--- src/rtl/bus_src_mux_if.sv ---
// rtl/bus_src_mux_if.sv - source-select request and registered bus result signals
interface bus_src_mux_if #(
    parameter int WIDTH = 8,
    parameter int NSRC  = 4,
    parameter int SELW  = 3
);
    logic [NSRC*WIDTH-1:0] src_data;
    logic [SELW-1:0]       sel;
    logic                  srcoe;
    logic                  err_clr;
    logic [WIDTH-1:0]      bus_out;
    logic                  bus_drive;
    logic [SELW-1:0]       bus_owner;
    logic                  sel_err;

    modport master (
        output src_data, sel, srcoe, err_clr,
        input  bus_out, bus_drive, bus_owner, sel_err
    );

    modport slave (
        input  src_data, sel, srcoe, err_clr,
        output bus_out, bus_drive, bus_owner, sel_err
    );
endinterface

--- src/rtl/bus_src_mux.sv ---
// rtl/bus_src_mux.sv - registered bus source multiplexer with optional turnaround cycle
module bus_src_mux #(
    parameter int WIDTH      = 8,
    parameter int NSRC       = 4,
    parameter int SELW       = 3,
    parameter int TURNAROUND = 1
) (
    input  logic          clk,
    input  logic          rst_n,
    bus_src_mux_if.slave  bus
);
    typedef enum logic [1:0] {IDLE, DRIVE, TURN} state_t;

    localparam logic [SELW-1:0] MAX_SEL = SELW'(NSRC);

    state_t            state, state_n;
    logic [WIDTH-1:0]  out_q, out_n;
    logic              drive_q, drive_n;
    logic [SELW-1:0]   owner_q, owner_n;
    logic [SELW-1:0]   pend_q, pend_n;
    logic              err_q, err_n;
    logic [WIDTH-1:0]  ch_sel, ch_pend;
    logic              sel_legal, sel_illegal;

    // Channels are matched by comparison so out-of-range codes never index src_data.
    always_comb begin
        ch_sel  = '0;
        ch_pend = '0;
        for (int k = 1; k <= NSRC; k++) begin
            if (bus.sel == SELW'(k))
                ch_sel = bus.src_data[k*WIDTH-1 -: WIDTH];
            if (pend_q == SELW'(k))
                ch_pend = bus.src_data[k*WIDTH-1 -: WIDTH];
        end
    end

    assign sel_legal   = bus.srcoe && (bus.sel != '0) && (bus.sel <= MAX_SEL);
    assign sel_illegal = bus.srcoe && (bus.sel > MAX_SEL);

    always_comb begin
        state_n = state;
        out_n   = out_q;
        drive_n = drive_q;
        owner_n = owner_q;
        pend_n  = pend_q;
        unique case (state)
            IDLE: begin
                out_n   = '0;
                drive_n = 1'b0;
                owner_n = '0;
                if (sel_legal) begin
                    state_n = DRIVE;
                    out_n   = ch_sel;
                    drive_n = 1'b1;
                    owner_n = bus.sel;
                end
            end
            DRIVE: begin
                if (bus.srcoe) begin
                    if (bus.sel == owner_q) begin
                        out_n = ch_sel;
                    end else if (!sel_legal) begin
                        state_n = IDLE;
                        out_n   = '0;
                        drive_n = 1'b0;
                        owner_n = '0;
                    end else if (TURNAROUND != 0) begin
                        state_n = TURN;
                        out_n   = '0;
                        drive_n = 1'b0;
                        owner_n = '0;
                        pend_n  = bus.sel;
                    end else begin
                        out_n   = ch_sel;
                        owner_n = bus.sel;
                    end
                end
            end
            TURN: begin
                state_n = DRIVE;
                out_n   = ch_pend;
                drive_n = 1'b1;
                owner_n = pend_q;
                pend_n  = '0;
            end
            default: begin
                state_n = IDLE;
                out_n   = '0;
                drive_n = 1'b0;
                owner_n = '0;
                pend_n  = '0;
            end
        endcase
    end

    // A set request in the same cycle as a clear leaves the flag set.
    assign err_n = sel_illegal ? 1'b1 : (bus.err_clr ? 1'b0 : err_q);

    always_ff @(posedge clk) begin
        if (!rst_n) begin
            state   <= IDLE;
            out_q   <= '0;
            drive_q <= 1'b0;
            owner_q <= '0;
            pend_q  <= '0;
            err_q   <= 1'b0;
        end else begin
            state   <= state_n;
            out_q   <= out_n;
            drive_q <= drive_n;
            owner_q <= owner_n;
            pend_q  <= pend_n;
            err_q   <= err_n;
        end
    end

    assign bus.bus_out   = out_q;
    assign bus.bus_drive = drive_q;
    assign bus.bus_owner = owner_q;
    assign bus.sel_err   = err_q;
endmodule

--- src/flat_wrapper.sv ---
// flat-port wrapper written by rule: the top's interface ports become plain ports
module bus_src_mux_flat 
#(
    parameter int WIDTH      = 8,
    parameter int NSRC       = 4,
    parameter int SELW       = 3,
    parameter int TURNAROUND = 1
)
  (clk, rst_n, bus_src_data, bus_sel, bus_srcoe, bus_err_clr, bus_bus_out, bus_bus_drive, bus_bus_owner, bus_sel_err);
  bus_src_mux_if #(.WIDTH(WIDTH), .NSRC(NSRC), .SELW(SELW)) bus_i ();
  input  logic clk;
  input  logic rst_n;
  input wire logic [$bits(bus_i.src_data)-1:0] bus_src_data;
  input wire logic [$bits(bus_i.sel)-1:0] bus_sel;
  input wire logic [$bits(bus_i.srcoe)-1:0] bus_srcoe;
  input wire logic [$bits(bus_i.err_clr)-1:0] bus_err_clr;
  output wire logic [$bits(bus_i.bus_out)-1:0] bus_bus_out;
  output wire logic [$bits(bus_i.bus_drive)-1:0] bus_bus_drive;
  output wire logic [$bits(bus_i.bus_owner)-1:0] bus_bus_owner;
  output wire logic [$bits(bus_i.sel_err)-1:0] bus_sel_err;
  assign bus_i.src_data = bus_src_data;
  assign bus_i.sel = bus_sel;
  assign bus_i.srcoe = bus_srcoe;
  assign bus_i.err_clr = bus_err_clr;
  assign bus_bus_out = bus_i.bus_out;
  assign bus_bus_drive = bus_i.bus_drive;
  assign bus_bus_owner = bus_i.bus_owner;
  assign bus_sel_err = bus_i.sel_err;
  bus_src_mux #(.WIDTH(WIDTH), .NSRC(NSRC), .SELW(SELW), .TURNAROUND(TURNAROUND)) u_core (.clk(clk), .rst_n(rst_n), .bus(bus_i));
endmodule
--- config.mk ---
export PLATFORM = asap7
export DESIGN_NAME = bus_src_mux_flat
export DESIGN_NICKNAME = d
export VERILOG_FILES = /design/src/rtl/bus_src_mux_if.sv /design/src/rtl/bus_src_mux.sv /design/src/flat_wrapper.sv
export SDC_FILE = /design/constraint.sdc
export NUM_CORES = 1
export LEC_CHECK = 0
export ABC_CLOCK_PERIOD_IN_PS = 215
export BUFFER_PORTS_ARGS = -buffer_cell BUFx2_ASAP7_75t_R
export CAP_MARGIN = 25
export CORE_MARGIN = 1.5
export CORE_UTILIZATION = 53
export CORNER = BC
export DETAILED_ROUTE_END_ITERATION = 8
export PLACE_DENSITY = 0.82
export SETUP_SLACK_MARGIN = 2.0
export SYNTH_ARGS = -nofsm -noshare
export SYNTH_HDL_FRONTEND = slang
export SYNTH_SLANG_ARGS = --single-unit
--- constraint.sdc ---
# times in ps, capacitances in fF
create_clock -name clk -period 215 [get_ports clk]
set_input_delay 10.75 -clock clk [delete_from_list [all_inputs] [get_ports clk]]
set_output_delay 10.75 -clock clk [all_outputs]
set_load 0.5 [all_outputs]
==> flow_metrics.py, run 1 <==
metrics = {
    "outcome": {
        "status": "finished clean",
    },
    "worst_setup_path": {
        "cp_cell_sequence": "INVx1 > OR3x1 > BUFx3 > NOR2x1 > AO31x2 > AO22x1",
        "cp.depth": 6,
        "crit_buf_inv": 2,
        "end_kind": "flip-flop",
        "path_class": "reg -> reg",
        "critPathTopFamily": "flip-flops",
        "cp.required_ps": 241,
        "start_kind": "flip-flop",
        "critPathMaxFanout": 16,
        "arrival_ps": 215,
        "critPathMaxStageDelay_ps": 52,
        "cp_slowest_cell": "DFFHQNx1",
        "reg2regPathDepth": 6,
    },
    "synthesis": {
        "syn_area_per_cell_sq_um": 0.1218,
        "synth_warnings": 1,
        "synth_area_sq_um": 22.18,
        "ys_ff_latch": 18,
        "synth.area.top_cells": "DFFHQNx1, AO31x2, AND3x1, OA21x2, AO21x1",
        "yosysMostFrequentCell": "INVx1",
        "syn_inst": 182,
        "yosysTopAreaCell": "DFFHQNx1",
        "syn_nets": 221,
        "yosysTopAreaCellShare_pct": 23.67,
        "synthArstFlopShare_pct": 0,
        "synth-seq-area-share_pct": 23.67,
        "yosys_most_used_dff": "DFFHQNx1",
        "ys_types": 28,
        "synth_commonest_cells": "INVx1, AND3x1, DFFHQNx1",
    },
    "route": {
        "vias_per_cell": 7.140,
        "totalWireLength_um": 527,
        "first_pass_iters": 4,
        "vias": 1985,
        "drtIter0Drc": 59,
        "route.detailed.drc": 0,
        "ant_nets": 0,
        "avgRoutedWirePerCell_um": 1.896,
    },
    "clock_tree": {
        "clk_pin_slew_ps": 25,
        "cts_tree": "built",
        "cts_made_buffers": 3,
        "insertion_delay_ps": 34,
        "cts_root_buf": "BUFx2",
        "cts_resized": 0,
        "htreeDepth": 1,
        "numClockSinks": 18,
        "clock_path_buffers": 2,
    },
    "die": {
        "ios": 52,
        "start_util_pct": 55.57,
        "dieWidth_um": 9.468,
        "num_rows": 23,
        "core_sq_um": 39.91,
        "die_h_um": 9.468,
        "dieArea_sq_um": 89.64,
    },
    "pwr": {
        "report.power.total_uw": 303.3,
        "power_leakage_uw": 0.01678,
        "peakVddDrop_mv": 3.498,
        "pwr_density_cell_nw_per_um2": 11170,
    },
    "final_layout": {
        "nets": 272,
        "area_growth_pct": 22.49,
        "layout-drive-gt1-share_pct": 46.98,
        "antenna_cells": 0,
    },
    "timing": {
        "worst_pin_slew_ps": 51.47,
        "slew_headroom_pct": 83.92,
        "slew_violations": 0,
        "layout_setup_ws_ps": 26.64,
        "fin_setup_tns_ps": 0,
        "min_period_ps": 188.4,
        "period_share_pct": 87.61,
        "rsz0062_at_grt": "no",
        "holdWs_ps": 2.577,
        "max_freq_mhz": 5309,
        "skew_ps": 3.416,
        "hold_viol": 0,
        "setup_viol": 0,
    },
    "place": {
        "gp_congestion": 0.4942,
        "hpwl_um": 419.3,
        "pre_cts_ws_ps": 25.59,
        "io_buffers": 51,
    },
    "grt": {
        "grt_pass1_vias": 1835,
        "use_m3_pct": 12.91,
        "use_m4_pct": 2.710,
        "grt-busiest-layer": "M2",
        "track_usage_pct": 7.159,
        "grt_overflow": 0,
        "grtUsagem2_pct": 16.01,
        "grt_first_pass_wirelength_um": 844,
        "grt_max_degree": 19,
    },
    "min_path": {
        "hold_depth": 2,
        "hp-class": "in -> reg",
    },
    "flow_run": {
        "drv_cap": 0,
    },
}
==> cell type report <==
class	instances	area (sq um)
well taps	46	1.341
fillers	226	12.74
repair buffers	57	4.228
flip-flops and latches	18	5.249
inverters	23	1.006
multi-input cells	130	15.00
clock buffers	4	0.3353
==> worst paths after layout <==
kind,from,slack [ps],end
worst max register to register,u_core.state[1],27,u_core.bus.bus_out[5]
worst max-delay path,u_core.state[1],27,u_core.bus.bus_out[5]
worst min register to register,u_core.bus.bus_owner[0],49,u_core.bus.bus_owner[0]
worst min-delay path,bus_sel[1],3,u_core.pend_q[1]
==> what timing repair did <==
action,in CTS,in global routing
endpoints found under the hold margin,1,0
setup buffers,0,0
hold buffers,1,0
endpoints found under the setup margin,0,0
==> flip-flops by register name (all words and copies together), names as in the netlist <==
signal                flops
u_core.bus.bus_out        8
u_core.bus.bus_owner      3
u_core.pend_q             3
u_core.state              2
u_core.bus.bus_drive      1
u_core.bus.sel_err        1
==> metrics by stage <==
stage	cell area [sq um]	utilization, %	cells
floorplan	22.18	-	182
global placement	26.75	67.04	273
detailed placement	26.75	67.04	273
CTS	27.16	68.07	278
global route	27.16	68.07	278
finish	27.16	68.07	278
==> logic make-up after synthesis <==
group	share of synthesized area, %
AO/OA/AOI/OAI	42.93
AND/OR/NAND/NOR	22.42
buffers and inverters	8.679
flip-flops	23.67
XOR/XNOR	2.301
==> worst register-to-register path, delay by kind of cell (launching register included) <==
family	cells	stage delay, ps
AO/OA/AOI/OAI	2	35
buffers and inverters	2	48
flip-flops	1	52
AND/OR/NAND/NOR	2	46
==> power breakdown <==
part           internal, uW  leakage [uW]  switching (uW)  total [uW]
registers               132       0.00295            4.79         137
logic                  48.8        0.0136            45.9        94.7
clock network          30.1      0.000217            41.3        71.4
==> cell usage in the layout (no fill, tap or decap) <==
master,n
BUFx3,5
AO221x1,8
NOR2x1,13
NAND3x1,1
AO22x1,6
AND4x2,1
OR5x1,1
AOI221x1,2
XNOR2x1,2
AOI21x1,1
BUFx4f,1
AO31x2,8
AO22x2,2
INVx1,23
OAI21x1,2
AO33x2,8
XNOR2x2,1
AO21x1,17
NAND2x2,1
AO32x1,3
AND2x2,10
OR3x1,5
OA21x2,15
AND3x1,21
BUFx2,55
AND2x4,1
OA211x2,1
DFFHQNx1,18
==> metal layers <==
layer  wire length, um  part of all wire (%)
M2                 185                    35
M3                 231                    44
M4                  66                    13
M5                  44                   8.3
M6                   0                     0
M7                   0                     0
(Power assumes the default switching activity.)
==> inputs of run 2 (changes only) <==
--- a/config.mk
+++ b/config.mk
@@ -5,14 +5,15 @@
 export SDC_FILE = /design/constraint.sdc
 export NUM_CORES = 1
 export LEC_CHECK = 0
+export ABC_AREA = 1
 export ABC_CLOCK_PERIOD_IN_PS = 215
 export BUFFER_PORTS_ARGS = -buffer_cell BUFx2_ASAP7_75t_R
 export CAP_MARGIN = 25
 export CORE_MARGIN = 1.5
-export CORE_UTILIZATION = 53
+export CORE_UTILIZATION = 55
 export CORNER = BC
 export DETAILED_ROUTE_END_ITERATION = 8
-export PLACE_DENSITY = 0.82
+export PLACE_DENSITY = 0.83
 export SETUP_SLACK_MARGIN = 2.0
 export SYNTH_ARGS = -nofsm -noshare
 export SYNTH_HDL_FRONTEND = slang
==> run 2 against run 1 <==
Effect of this change: clock power increased by 3.1%; cell area increased by 14%; clock-buffer cell count unchanged; synthesized cell count increased by 27%; clock skew decreased by 0.84 ps; register-to-register slack improved by 10 ps; area after synthesis increased by 19%; highest routed layer unchanged.
==> flow_metrics.py, run 2 <==
metrics = {
    "outcome": {
        "status": "finished clean",
    },
    "clock_tree": {
        "numClockSinks": 18,
        "cts_tree": "built",
        "clk_pin_slew_ps": 25,
        "cts_made_buffers": 3,
        "cts_root_buf": "BUFx2",
        "insertion_delay_ps": 34,
        "clock_path_buffers": 2,
        "cts_resized": 0,
        "htreeDepth": 1,
    },
    "synthesis": {
        "synth-xor-area-share_pct": 1.929,
        "syn_inst": 231,
        "synth_commonest_cells": "AOI21x1, NOR2x1, NAND2x1",
        "synth-compound-area-share_pct": 35.50,
        "yosys.area_share.adder_pct": 0,
        "syn_area_per_cell_sq_um": 0.1145,
        "synth.area.top_cells": "DFFHQNx1, AOI21x1, NOR2x1, NAND2x1, OAI21x1",
        "synth-seq-area-share_pct": 19.85,
        "yosysTopAreaCellShare_pct": 19.85,
        "syn_nets": 270,
        "synth_warnings": 1,
        "yosys_most_used_dff": "DFFHQNx1",
        "yosysMostFrequentCell": "AOI21x1",
        "ys_types": 28,
        "yosys.area_share.simple_pct": 32.69,
        "synth_comb_area_leader": "compound AO/OA/AOI/OAI gates",
        "synthArstFlopShare_pct": 0,
        "yosysTopAreaCell": "DFFHQNx1",
        "synth_area_sq_um": 26.45,
        "ys_ff_latch": 18,
    },
    "timing": {
        "holdWs_ps": 2.799,
        "setup_viol": 0,
        "skew_ps": 2.581,
        "min_period_ps": 178.0,
        "rsz0062_at_grt": "no",
        "layout_setup_ws_ps": 36.98,
        "fin_setup_tns_ps": 0,
        "slew_violations": 0,
        "max_freq_mhz": 5617,
        "slew_headroom_pct": 63.15,
        "period_share_pct": 82.80,
        "worst_pin_slew_ps": 117.9,
        "hold_viol": 0,
    },
    "route": {
        "wl_m2_um": 209,
        "route.detailed.drc": 0,
        "first_pass_iters": 2,
        "wl_m4_um": 61,
        "totalWireLength_um": 558,
        "vias_per_cell": 6.324,
        "avgRoutedWirePerCell_um": 1.691,
        "drtIter0Drc": 28,
        "vias": 2087,
        "ant_nets": 0,
        "route.m3.wl_um": 254,
    },
    "grt": {
        "grt-busiest-layer": "M2",
        "grt_pass1_vias": 2069,
        "grt_first_pass_wirelength_um": 935,
        "grt_max_degree": 17,
        "track_usage_pct": 7.215,
        "use_m4_pct": 2.547,
        "use_m3_pct": 13.83,
        "grt_overflow": 0,
        "grtUsagem2_pct": 16.13,
    },
    "worst_setup_path": {
        "cp_cell_sequence": "NAND2x2 > NOR2x2 > INVx1 > OAI21x1 > NAND2x1 > AOI21x1 > AOI21x1",
        "critPathMaxStageDelay_ps": 58,
        "critPathMaxFanout": 15,
        "reg2regPathDepth": 7,
        "arrival_ps": 204,
        "cpMostUsedCell": "AOI21x1",
        "cp-startpoint": "u_core.pend_q[2]",
        "start_kind": "flip-flop",
        "r2r_start": "u_core.pend_q[2]",
        "cp_slowest_cell": "DFFHQNx1",
        "r2r_slack_ps": 37,
        "rr_endpoint": "u_core.bus.bus_out[0]",
        "end_kind": "flip-flop",
        "path_class": "reg -> reg",
        "cp.required_ps": 241,
    },
    "die": {
        "num_rows": 25,
        "dieWidth_um": 9.934,
        "ios": 52,
        "die_h_um": 9.934,
        "dieArea_sq_um": 98.68,
        "core_sq_um": 46.66,
        "start_util_pct": 56.69,
    },
    "pwr": {
        "power_leakage_uw": 0.01837,
        "pwr_density_cell_nw_per_um2": 10530,
        "peakVddDrop_mv": 2.955,
    },
    "final_layout": {
        "antenna_cells": 0,
        "largest_register_ffs": 8,
        "final_cell_mix": "BUFx2, AOI21x1, NOR2x1, NAND2x1, INVx1",
        "fin_util_pct": 66.66,
        "area_growth_pct": 17.59,
        "layout-drive-gt1-share_pct": 26.43,
        "nets": 320,
        "layout_commonest_cell": "BUFx2",
    },
    "place": {
        "hpwl_um": 454.5,
        "gp_congestion": 0.5294,
        "pre_cts_ws_ps": 37.24,
        "io_buffers": 51,
    },
    "min_path": {
        "hp-class": "in -> reg",
        "min_to": "u_core.bus.bus_owner[2]",
        "hold_depth": 3,
        "hp-start": "bus_sel[2]",
    },
    "flow_run": {
        "drv_cap": 0,
    },
}
-- run 2: changes by cell type after synthesis, moves of 14 or more --
cell	change
OAI21x1	+17
AOI21x1	+40
OA21x2	-14
NOR2x1	+22
NAND2x1	+33
AND3x1	-17
-- run 2: cell type report --
type	instances	area, sq um
clock buffer	4	0.3353
timing repair buffer	56	4.112
inverter	30	1.400
multi-input combinational	172	18.55
sequential	18	5.249
fill	262	15.56
tap	50	1.458
-- run 2: worst max-delay path: cells and delay by family (launching register included) --
kind,cells,cell delay [ps]
flops,1,58
simple gates,3,63
buf+inv,1,17
compound gates,3,29
-- run 2: stage by stage --
| stage | cell area, sq um | total power, uW | std cells |
|---|---|---|---|
| after global routing | 31.10 | 336.3 | 330 |
| final | 31.10 | 327.4 | 330 |
| after global placement | 30.55 | 257.2 | 323 |
| after floorplan | 26.45 | 228.7 | 231 |
| after CTS | 31.10 | 328.1 | 330 |
| after detailed placement | 30.55 | 258.0 | 323 |
-- run 2: timing repair --
| item | CTS | global route |
|---|---|---|
| hold endpoints to repair | 2 | 0 |
| hold buffers | 3 | 0 |
| setup buffers | 0 | 0 |
-- run 2: metal layers --
metal  up-vias  share of wire [%]
M1         849                  -
M2        1067                 37
M6           0                  0
M5           0                5.7
M7           -                  0
M3         141                 46
M4          30                 11
-- run 2: how the worst max path moves through the flow --
stage | slack [ps] | endpoint
6_report | 37 | u_core.bus.bus_out[0]
5_1_grt | 31 | u_core.bus.bus_out[0]
4_1_cts | 38 | u_core.bus.bus_out[0]
3_5_place_dp | 37 | u_core.bus.bus_out[0]
3_3_place_gp | 39 | u_core.bus.bus_out[0]
2_1_floorplan | 49 | u_core.pend_q[0]
-- run 2: where the power goes --
group          leakage [uW]  internal [uW]  switching, uW  total [uW]
sequential          0.00295            134           4.65         139
combinational        0.0152           45.6           69.4         115
clock              0.000217           30.2           43.4        73.6
-- run 2: kinds of logic after synthesis --
family	Yosys count
compound gates	81
xor+xnor	3
buf+inv	41
flops	18
simple gates	88
